### config.mk
export PLATFORM = ihp-sg13g2
export DESIGN_NAME = onehot_req_fsm
export DESIGN_NICKNAME = d
export VERILOG_FILES = /design/src/rtl/onehot_req_fsm.sv
export SDC_FILE = /design/constraint.sdc
export NUM_CORES = 1
export LEC_CHECK = 0
export BUFFER_PORTS_ARGS = -buffer_cell sg13g2_buf_4
export CORE_AREA = 20 20 83 86
export DETAILED_ROUTE_END_ITERATION = 7
export DIE_AREA = 0 0 103 106
export PLACE_DENSITY = 0.68
export SLEW_MARGIN = 40
export SYNTH_ARGS = -nofsm -noshare
export SYNTH_HDL_FRONTEND = slang
export SYNTH_SLANG_ARGS = --single-unit
### constraint.sdc
create_clock -name clk -period 0.89 [get_ports clk]
set_clock_uncertainty 0.15 [all_clocks]
set_input_delay 0.178 -clock clk [delete_from_list [all_inputs] [get_ports clk]]
set_output_delay 0.178 -clock clk [all_outputs]
set_load 0.005 [all_outputs]
### src/rtl/onehot_req_fsm.sv
// onehot_req_fsm: one-hot request state machine.
// Accepts exactly one of N_CH request lines and holds ACT(k) while that request
// persists. It returns to IDLE when the requests drop. Two or more simultaneous
// requests trap it in CONFLICT, which clears after CLR_CYC consecutive
// all-zero request cycles.
// Optional feature macro: OHR_BLINK_EN (blink modulation of the active output).
// Ports:
//   clk   - system clock, rising edge
//   reset - synchronous, active-high
//   req   - request lines, bit k = channel k
//   y     - channel outputs, at most one bit high (registered)
//   state - one-hot state: bit0 IDLE, bit k+1 ACT(k), bit N_CH+1 CONFLICT (registered)
//   fault - high while in CONFLICT (registered)
module onehot_req_fsm #(
  parameter int unsigned N_CH       = 4,
  parameter int unsigned BLINK_HALF = 8,
  parameter int unsigned CLR_CYC    = 4
) (
  input  logic              clk,
  input  logic              reset,
  input  logic [N_CH-1:0]   req,
  output logic [N_CH-1:0]   y,
  output logic [N_CH+1:0]   state,
  output logic              fault
);

  localparam int unsigned CNT_MAX = (CLR_CYC > BLINK_HALF) ? CLR_CYC : BLINK_HALF;
  localparam int unsigned CW      = $clog2(CNT_MAX + 1);
  localparam int unsigned CHW     = $clog2(N_CH);

  typedef enum logic [1:0] {
    S_IDLE     = 2'd0,
    S_ACT      = 2'd1,
    S_CONFLICT = 2'd2
  } mode_t;

  mode_t           mode, nxt_mode;
  logic [CHW-1:0]  ch, nxt_ch;
  logic [CW-1:0]   clr_cnt, nxt_clr;
  logic [N_CH+1:0] nxt_state;
  logic [N_CH-1:0] nxt_ch_oh;

  // Request classification: ZERO, ONE(idx), MULTI.
  logic            req_zero, req_multi, req_one;
  logic [CHW-1:0]  req_idx;

  always_comb begin
    req_zero  = ~|req;
    // Clearing the lowest set bit leaves something only if two or more were set.
    req_multi = |(req & (req - N_CH'(1)));
    req_one   = ~req_zero & ~req_multi;
    req_idx   = '0;
    for (int k = 0; k < N_CH; k++) begin
      if (req[k]) req_idx = CHW'(k);
    end
  end

  // Next-state, clear counter and one-hot decode of the next state.
  always_comb begin
    nxt_mode = mode;
    nxt_ch   = ch;
    nxt_clr  = '0;
    unique case (mode)
      S_IDLE: begin
        if (req_multi) begin
          nxt_mode = S_CONFLICT;
        end else if (req_one) begin
          nxt_mode = S_ACT;
          nxt_ch   = req_idx;
        end
      end
      S_ACT: begin
        // A different single request drops to IDLE first; no direct switch.
        if (req_multi)                    nxt_mode = S_CONFLICT;
        else if (req_one && req_idx == ch) nxt_mode = S_ACT;
        else                              nxt_mode = S_IDLE;
      end
      S_CONFLICT: begin
        if (req_zero) begin
          if (clr_cnt == CW'(CLR_CYC - 1)) nxt_mode = S_IDLE;
          else                             nxt_clr  = clr_cnt + CW'(1);
        end
      end
      default: nxt_mode = S_IDLE;
    endcase

    nxt_state         = '0;
    nxt_state[0]      = (nxt_mode == S_IDLE);
    nxt_state[N_CH+1] = (nxt_mode == S_CONFLICT);
    for (int k = 0; k < N_CH; k++) begin
      nxt_ch_oh[k]   = (nxt_mode == S_ACT) && (nxt_ch == CHW'(k));
      nxt_state[k+1] = nxt_ch_oh[k];
    end
  end

`ifdef OHR_BLINK_EN
  logic [CW-1:0] blk_cnt, nxt_blk;
  logic          phase, nxt_phase;

  // Blink runs only while staying in the same ACT(k); entry restarts at phase 1.
  always_comb begin
    nxt_blk   = '0;
    nxt_phase = 1'b1;
    if (mode == S_ACT && nxt_mode == S_ACT) begin
      if (blk_cnt == CW'(BLINK_HALF - 1)) begin
        nxt_blk   = '0;
        nxt_phase = ~phase;
      end else begin
        nxt_blk   = blk_cnt + CW'(1);
        nxt_phase = phase;
      end
    end
  end
`endif

  // State and registered outputs.
  always_ff @(posedge clk) begin
    if (reset) begin
      mode    <= S_IDLE;
      ch      <= '0;
      clr_cnt <= '0;
      state   <= (N_CH+2)'(1);
      y       <= '0;
      fault   <= 1'b0;
`ifdef OHR_BLINK_EN
      blk_cnt <= '0;
      phase   <= 1'b1;
`endif
    end else begin
      mode    <= nxt_mode;
      ch      <= nxt_ch;
      clr_cnt <= nxt_clr;
      state   <= nxt_state;
      fault   <= (nxt_mode == S_CONFLICT);
`ifdef OHR_BLINK_EN
      blk_cnt <= nxt_blk;
      phase   <= nxt_phase;
      y       <= nxt_phase ? nxt_ch_oh : '0;
`else
      y       <= nxt_ch_oh;
`endif
    end
  end

endmodule

# Word level (Yosys, flattened, before mapping)

Cells that the tools add are included.

Add/sub/neg operators: 2
$mul: 0
Divide/modulo/power cells: 0
Order comparisons: 0
Equal/unequal tests: 9
Shift-type cells: 0
Multiplexer cells: 13
Bitwise logic cells: 4
Reductions and logical operators: 11

Operator list:

| operator              | count |
|---|---|
| $mux W2               | 10 |
| $eq A2 B2 Y1 const B  | 4 |
| $reduce_or A4 Y1      | 2 |
| $reduce_or A7 Y1      | 1 |
| $eq A2 B1 Y1 const B  | 3 |
| $logic_not A2 Y1      | 3 |
| $pmux W2 S3           | 1 |
| $logic_and A1 B1 Y1   | 5 |
| $add A4 B1 Y4 const B | 1 |
| $and A4 B4 Y4         | 1 |
| $eq A4 B2 Y1 const B  | 1 |
| $sub A4 B1 Y4 const B | 1 |
| $eq A2 B2 Y1          | 1 |
| $mux W1               | 2 |
| $not A1 Y1            | 2 |
| $and A1 B1 Y1         | 1 |

Register bits: 19
Latch bits: 0
RAM bits: 0
Bits in read-only memories: 0
Bits of input ports: 6
Output and inout port bits: 11
Word-level logic and storage cells: 45
Memories kept: 0

# Longest topological paths before layout

Gate-level depths: netlist (run 1).

Depth after elaboration: 11
Gate-level depth with buffers: 6
Mapped depth without buffers: 5

# Least setup slack after synthesis (run 1)

No wires, ideal clock.

Path type: input port to flip-flop
Start point: input port req[3]
End point: register y[2]
Library setup time: 0.122 ns
Arrival time: 0.718 ns
Path slack: -0.100 ns
Stages: 6
Cells stage by stage: buf_4 -> nor2_2 -> and2_2 -> o21ai_1 -> or3_1 -> nor2_1

Cells in the longest elaborated chain, start to end: 11

RTL lines:

| what                   | line | text |
|---|---|---|
| start: declaration     | 21   | `input logic [N_CH-1:0] req,` |
| $sub A4 B1 Y4          | 50   | `req_multi = \|(req & (req - N_CH'(1)));` |
| $and A4 B4 Y4          | 50   |  |
| $reduce_or A4 Y1       | 50   |  |
| $not A1 Y1             | 51   | `req_one = ~req_zero & ~req_multi;` |
| $and A1 B1 Y1          | 51   |  |
| $logic_and A1 B1 Y1    | 75   | `else if (req_one && req_idx == ch) nxt_mode = S_ACT;` |
| $mux W1                | 75   |  |
| $mux W2                | 74   | `if (req_multi) nxt_mode = S_CONFLICT;` |
| $pmux W2 S3            | 63   | `unique case (mode)` |
| $eq A2 B1 Y1           | 91   | `nxt_ch_oh[k] = (nxt_mode == S_ACT) && (nxt_ch == CHW'(k));` |
| $logic_and A1 B1 Y1 *  | 91   |  |
| end signal: assignment | 140  | `y <= nxt_ch_oh;` |
| end: declaration       | 22   | `output logic [N_CH-1:0] y,` |

Every way passes the cells marked *; elsewhere a longest branch is shown, timed or not.
A chain may end at the register's enable or synchronous reset.

# Worst setup path after layout (run 1)

Start point: register ch[1]
End point: register y[1]

Cells in the longest elaborated chain, start to end: 7

RTL lines:

| what                     | line | text |
|---|---|---|
| start: declaration       | 38   | `logic [CHW-1:0] ch, nxt_ch;` |
| start signal: assignment | 131  | `ch <= nxt_ch;` |
| $eq A2 B2 Y1             | 75   |  |
| $logic_and A1 B1 Y1      | 75   |  |
| $mux W1                  | 75   |  |
| $mux W2                  | 74   |  |
| $pmux W2 S3              | 63   |  |
| $eq A2 B1 Y1             | 91   |  |
| $logic_and A1 B1 Y1 *    | 91   |  |

Marks and branches as above.

==> flow_summary_export.csv, run 1 <==
group,metric,value,unit
outcome,run_status,"finished, violations left",
outcome,violations,"negative setup slack",
yosys,postSynthCellCount,91,
yosys,yosysTopAreaCell,"dfrbpq_1",
clock_network,hold_buffers,0,
floorplanning,die_y,106,um
sta,slew-limit-headroom,0.942,
layout,drive_above_1_share,0.284,
worst_setup_path,cp.arrival,0.88,ns
yosys,synth_seq_cells,13,
floorplanning,die_area,10900,um^2
min_path,min_path_cells,3,
floorplanning,initial_utilization,0.377,
worst_setup_path,rr_startpoint,"ch[1]$_SDFF_PP0_",
sta,setup_slack,-0.0786,ns
pwr,leakage,129,nW
layout,regArea,646,um^2
sta,fin_crit_sh,1.09,
worst_setup_path,critPathKind,"reg -> reg",
min_path,min_path_type,"in -> reg",
global_routing,grt_pass1_vias,693,
yosys,synth_cell_type_count,25,
worst_setup_path,setup.worst_path.end_class,"flip-flop",
clock_network,cts_tree,"built",
worst_setup_path,cp_data_required_time,0.80,ns
worst_setup_path,cpMaxStageDelayCell,"dfrbpq_2",
worst_setup_path,start_kind,"flip-flop",
worst_setup_path,timing.rr.end,"y[1]$_SDFF_PP0_",
clock_network,clk_pin_slew,0.08,ns
layout,area_growth,34.9,%
pwr,p_switching,0.000227,W
route,via_count,695,
layout,fill_cells,210,
place,placedCellCount,134,
run,maxCapViolations,0,
pwr,irDropWorstVdd,7650,uV
floorplanning,core_area,3770,um^2
global_routing,gr-total-overflow,0,
sta,hold_viol,0,
pwr,comb_power_share,0.167,
place,dp_hpwl,2.01,mm
sta,finalCriticalPeriod,0.969,ns
worst_setup_path,path_buf_inv,1,
route,dr.pass1.iters,4,
route,ant_nets,0,
pwr,internal-power,0.000997,W
min_path,hold_path_startpoint,"reset",
layout,stdcell_count,141,
global_routing,track_usage,0.0333,
global_routing,antenna_found_initial,0,
route,routed_wl,2.50,mm
yosys,synthFlopType,"dfrbpq_1",
global_routing,grt_pass1_wl,4.08,mm
yosys,ys_top_cells_by_area,"dfrbpq_1 45%, nor2_1 6.6%, xor2_1 5.1%, a21oi_1 4.5%, nor2b_1 4.5%",
sta,setup_viol,7,
pwr,seqPwrFrac,0.672,
pwr,switching_share,0.185,
sta,drv_fanout,0,
clock_network,cts_root_buffer,"buf_2",
place,dp_slack,-0.244,ns
route,drc,0,
yosys,yosysSeqAreaShare,0.447,
yosys,synth_area,1420,um^2
pwr,power,0.00122,W
floorplanning,io_pins,17,
worst_setup_path,cp_top_family,"simple AND/OR/NAND/NOR gates",
pwr,power.density,637,nW/um^2
route,drtIter0Drc,31,
clock_network,numCtsBuffers,3,
layout,num_antenna_cells,0,
sta,tightest_slew,0.145,ns
clock_network,ctsHtreeMaxLevel,1,
sta,fmax,1030,MHz
worst_setup_path,rrSetupSlack,-0.08,ns
floorplanning,fp.dieW,103,um
worst_setup_path,cpPeakStageDelay,0.22,ns
yosys,netlist.area_leader.share,0.447,
place,gp_congestion,0.505,
place,port_buffers,16,
global_routing,grt_max_degree,9,
sta,fin_hold_ws,0.0724,ns
layout,multi_input_area,657,um^2
floorplanning,num_tap_cells,0,
worst_setup_path,r2r_cells,6,
worst_setup_path,crit_chain,"buf_2 > nand2_1 > nand3_1 > a22oi_1 > nand2b_1 > nor2b_1",
layout,fin_nets,148,
sta,grt_setup_unrepaired,"yes",
worst_setup_path,path_max_fanout,6,
clock_network,cts_sinks,13,
pwr,power_frac_clock,0.161,
yosys,syn_avg_cell_area,15.7,um^2
floorplanning,num_rows,16,
route,viasPerCell,4.93,
route,routedWlPerCell,17.7,um
yosys,ys_warn_count,1,
sta,slew_viol_final,0,
min_path,hold_end,"ch[1]$_SDFF_PP0_",
clock_network,ctsLongestPathBuffers,2,
clock_network,clock_latency,0.18,ns
-- worst min-delay path, stage by stage --
cell and delay [ns]:
buf_4 0.07, buf_2 0.09, nor2_1 0.04
-- power groups by stage --
stage / clock network [W] / registers, W / logic (W)
after detailed placement: 0 / 0.000836 / 0.000171
final: 0.000198 / 0.000823 / 0.000204
after global placement: 0 / 0.000835 / 0.000170
after global routing: 0.000226 / 0.000822 / 0.000226
after floorplan: 0 / 0.000834 / 0.000111
after CTS: 0.000209 / 0.000822 / 0.000195
-- logic make-up (layout without fill, tap and decap cells) --
kind of cell / after synthesis / count (layout) / share of synthesized area
AO/OA/AOI/OAI: 17 / 17 / 0.118
XOR/XNOR: 7 / 7 / 0.0713
buffers and inverters: 12 / 50 / 0.107
flip-flops: 13 / 13 / 0.447
other: 1 / 13 / 0.00510
AND/OR/NAND/NOR: 41 / 41 / 0.251
-- worst max path at each step --
stage                     cells past startpoint                   to  slack [ns]              from
after floorplan                               6      y[1]$_SDFF_PP0_       -0.09            req[1]
final                                         6      y[1]$_SDFF_PP0_       -0.08  ch[1]$_SDFF_PP0_
after detailed placement                      7      y[1]$_SDFF_PP0_       -0.24            req[0]
after CTS                                     5  state[0]$_SDFF_PP1_       -0.08  ch[1]$_SDFF_PP0_
after global routing                          5  state[0]$_SDFF_PP1_       -0.17  ch[0]$_SDFF_PP0_
after global placement                        7      y[1]$_SDFF_PP0_       -0.23            req[0]
-- layout make-up --
type	count	share of cell area
Timing Repair Buffer	44	0.250
Inverter	2	0.00567
Clock inverter	1	0.00283
Tie cell	13	0.0491
Multi-Input combinational cell	65	0.342
Sequential cell	13	0.336
Clock buffer	3	0.0142
-- synth_stat cells (2+ instances only) --
master    number
nand3_1        3
nor2b_1        7
buf_4          2
xnor2_1        2
nand2_1        5
or3_1          2
nor4_1         3
inv_1          2
xor2_1         5
nand2b_1       4
a22oi_1        2
a21oi_1        7
dfrbpq_1      13
buf_1          6
o21ai_1        6
nor2_1        13
-- what timing repair did --
action,CTS,global route
gates cloned,0,0
setup endpoints to repair,14,15
pin swaps,5,5
resized for setup,10,6
endpoints found under the hold margin,0,0
setup buffers,0,3
-- metal layers --
metal / vias up / share of wire / routed length [um] / track usage
Metal1: 394 / - / - / -
Metal4: 0 / 0.033 / 83 / 0
Metal5: - / 0 / 0 / 0
Metal2: 285 / 0.56 / 1400 / 0.0924
Metal3: 16 / 0.41 / 1020 / 0.0477
-- flip-flops by register name, indices dropped and copies added, names as in the netlist --
name / flops
clr_cnt: 4
state: 3
y: 3
ch: 2
mode: 1
-- cells in the final DEF, fill, tap and decap left out, types with 4 or more instances in the layout --
cell type | netlist | layout
nand2_1 | 5 | 4
buf_2 | 0 | 9
a21oi_1 | 7 | 6
nor2_1 | 13 | 13
tiehi | 1 | 13
dfrbpq_1 | 13 | 8
xor2_1 | 5 | 5
buf_4 | 2 | 14
nor2b_1 | 7 | 6
dfrbpq_2 | 0 | 5
o21ai_1 | 6 | 6
buf_1 | 6 | 21
-- stage by stage --
| stage | cell area (um^2) | setup TNS, ns | util |
|---|---|---|---|
| after detailed placement | 1790 | -2.31 | 0.475 |
| after floorplan | 1510 | -0.724 | - |
| after global routing | 1920 | -1.16 | 0.509 |
| after CTS | 1870 | -0.453 | 0.497 |
| final | 1920 | -0.425 | 0.509 |
| after global placement | 1790 | -2.20 | 0.475 |
Power figures use the tool's default switching activity.
==> run 2, diff against run 1 <==
--- a/config.mk
+++ b/config.mk
@@ -5,11 +5,12 @@
 export SDC_FILE = /design/constraint.sdc
 export NUM_CORES = 1
 export LEC_CHECK = 0
+export ABC_AREA = 1
 export BUFFER_PORTS_ARGS = -buffer_cell sg13g2_buf_4
 export CORE_AREA = 20 20 83 86
 export DETAILED_ROUTE_END_ITERATION = 7
 export DIE_AREA = 0 0 103 106
-export PLACE_DENSITY = 0.68
+export PLACE_DENSITY = 0.63
 export SLEW_MARGIN = 40
 export SYNTH_ARGS = -nofsm -noshare
 export SYNTH_HDL_FRONTEND = slang
==> flow_summary_export.csv, run 2 <==
group,metric,value,unit
outcome,run_status,"finished, violations left",
outcome,violations,"negative setup slack",
place,gp_congestion,0.502,
floorplanning,die_area,10900,um^2
layout,final_common_cell,"buf_1",
floorplanning,fp.dieW,103,um
route,viasPerCell,4.52,
layout,drive_above_1_share,0.367,
floorplanning,die_y,106,um
clock_network,cts_tree,"built",
yosys,yosysTopAreaCell,"dfrbpq_1",
place,dp_slack,-0.266,ns
yosys,synth_cell_type_count,19,
global_routing,gr-total-overflow,0,
route,drtIter0Drc,8,
layout,final_cell_mix,"27 x buf_1, 15 x buf_4, 13 x tiehi",
pwr,leakage,122,nW
sta,grt_setup_unrepaired,"yes",
min_path,hold_end,"ch[1]$_SDFF_PP0_",
layout,num_antenna_cells,0,
yosys,synth_area,1250,um^2
layout,area_growth,60.6,%
sta,fin_crit_sh,1.17,
floorplanning,initial_utilization,0.332,
sta,drv_fanout,0,
worst_setup_path,critPathKind,"reg -> reg",
pwr,seqPwrFrac,0.640,
sta,hold_viol,0,
route,routed_wl,2.44,mm
clock_network,clock_latency,0.17,ns
yosys,syn_avg_cell_area,14.1,um^2
pwr,power_frac_clock,0.144,
clock_network,hold_buffers,0,
sta,setup_viol,15,
yosys,ys_warn_count,1,
pwr,power.density,647,nW/um^2
global_routing,antenna_found_initial,0,
layout,largest_register_ffs,4,
yosys,synth_seq_cells,13,
worst_setup_path,start_kind,"flip-flop",
sta,finalCriticalPeriod,1.04,ns
global_routing,grt_max_degree,8,
clock_network,cts_root_buffer,"buf_2",
clock_network,clk_pin_slew,0.08,ns
worst_setup_path,r2r_cells,7,
route,via_count,678,
global_routing,grt_pass1_wl,4.13,mm
run,maxCapViolations,0,
pwr,internal-power,0.00105,W
sta,fin_hold_ws,0.102,ns
worst_setup_path,rr_startpoint,"state[5]$_SDFF_PP0_",
layout,design_area,2010,um^2
pwr,switching_share,0.194,
yosys,synth_common_cells,"19 x nand2_1, 13 x dfrbpq_1, 13 x inv_1, 13 x nor2_1",
route,ant_nets,0,
layout,fin_nets,157,
sta,slew_viol_final,0,
route,dr.pass1.iters,4,
pwr,irDropWorstVdd,3420,uV
min_path,min_path_cells,3,
pwr,comb_power_share,0.216,
pwr,p_switching,0.000253,W
worst_setup_path,timing.rr.end,"state[0]$_SDFF_PP1_",
worst_setup_path,rrSetupSlack,-0.15,ns
layout,top_regs,"clr_cnt x4, state x3, y x3",
yosys,synthFlopType,"dfrbpq_1",
worst_setup_path,path_max_fanout,6,
floorplanning,core_area,3770,um^2
yosys,netlist.area_leader.share,0.508,
yosys,yosysMostFrequentCell,"nand2_1",
place,dpl-instance-area,1750,um^2
place,dp_hpwl,1.93,mm
yosys,postSynthCellCount,89,
min_path,hold_path_startpoint,"reset",
layout,largest-register,"clr_cnt",
sta,timing.setup.tns,-1.44,ns
place,port_buffers,16,
floorplanning,io_pins,17,
clock_network,numCtsBuffers,3,
clock_network,cts_sinks,13,
floorplanning,num_tap_cells,0,
route,routedWlPerCell,16.3,um
yosys,yosysSeqAreaShare,0.508,
worst_setup_path,cp_data_required_time,0.81,ns
global_routing,track_usage,0.0345,
route,drc,0,
floorplanning,num_rows,16,
clock_network,ctsLongestPathBuffers,2,
min_path,min_path_type,"in -> reg",
sta,slew-limit-headroom,0.943,
yosys,ys_top_cells_by_area,"dfrbpq_1 51%, nand2_1 11%, nor2_1 7.5%, inv_1 5.6%, nand4_1 4.3%",
sta,fmax,963,MHz
clock_network,ctsHtreeMaxLevel,1,
layout,utilization,0.534,
worst_setup_path,setup.worst_path.end_class,"flip-flop",
worst_setup_path,cp.arrival,0.96,ns
sta,tightest_slew,0.142,ns
sta,setup_slack,-0.148,ns
global_routing,grt_pass1_vias,718,
run 2: cell count changes in the layout (fill, tap and decap cells not counted), sizes merged, moves of 4 or more:
cell | previous run | this run
nand4 | 0 | 5
nor2b | 7 | 0
a21oi | 8 | 3
inv | 3 | 14
nand2 | 5 | 22
buf | 47 | 53
xor2 | 5 | 1
o21ai | 6 | 1
run 2: cells by family (layout without fill, tap and decap cells):
kind of cell | after synthesis | after routing | share of synthesized area
compound gates | 5 | 5 | 0.0434
xor+xnor | 3 | 3 | 0.0347
buf+inv | 18 | 67 | 0.0854
flops | 13 | 13 | 0.508
other cells | 1 | 13 | 0.00579
simple gates | 49 | 49 | 0.323
run 2: how the worst max path moves through the flow:
stage                       endpoint  cells after the start                 from
3_3_place_gp         y[0]$_SDFF_PP0_                      9               req[0]
2_1_floorplan    state[4]$_SDFF_PP0_                      7               req[3]
6_report         state[0]$_SDFF_PP1_                      7  state[5]$_SDFF_PP0_
3_5_place_dp     state[0]$_SDFF_PP1_                     11               req[1]
5_1_grt          state[4]$_SDFF_PP0_                      6  state[5]$_SDFF_PP0_
4_1_cts        clr_cnt[2]$_SDFF_PP0_                      7  state[5]$_SDFF_PP0_
run 2: what timing repair did:
| item | in CTS | in global routing |
|---|---|---|
| resized for setup | 17 | 18 |
| setup endpoints to repair | 15 | 15 |
| setup buffers | 4 | 6 |
| cloned | 0 | 0 |
| hold endpoints to repair | 0 | 0 |
| pin swaps | 12 | 17 |
run 2: layout make-up:
cell class              count  area [um^2]
fillers                   227         1760
flip-flops and latches     13          640
repair buffers             50          595
multi-input cells          57          575
tie cells                  13         94.3
inverters                  13         76.2
clock buffers               3         27.2
clock inverters             1         5.44
run 2: per-stage QoR:
step | instances | power [W]
finish | 150 | 0.00130
global route | 150 | 0.00136
CTS | 147 | 0.00126
detailed placement | 139 | 0.00104
global placement | 139 | 0.00103
floorplan | 101 | 0.000936
run 2: metal layers:
layer,wire length [um],global-route usage,up-vias,share of wire
Metal5,0,0,-,0
Metal4,36,0,0,0.015
Metal3,977,0.0471,10,0.40
Metal2,1430,0.0989,275,0.58
Metal1,-,-,393,-
run 2: power by group through the flow:
stage	clock network [W]	logic, W	registers, W
floorplan	0	0.0000895	0.000847
global placement	0	0.000186	0.000848
detailed placement	0	0.000190	0.000848
CTS	0.000200	0.000224	0.000832
global route	0.000218	0.000311	0.000833
finish	0.000188	0.000282	0.000834
run 2: worst max-delay path: stages (launching register included):
cell,delay (ns)
dfrbpq_2,0.23
a21oi_2,0.08
nand3_1,0.09
buf_4,0.11
buf_1,0.08
buf_8,0.08
a21oi_2,0.07
nor2_2,0.04
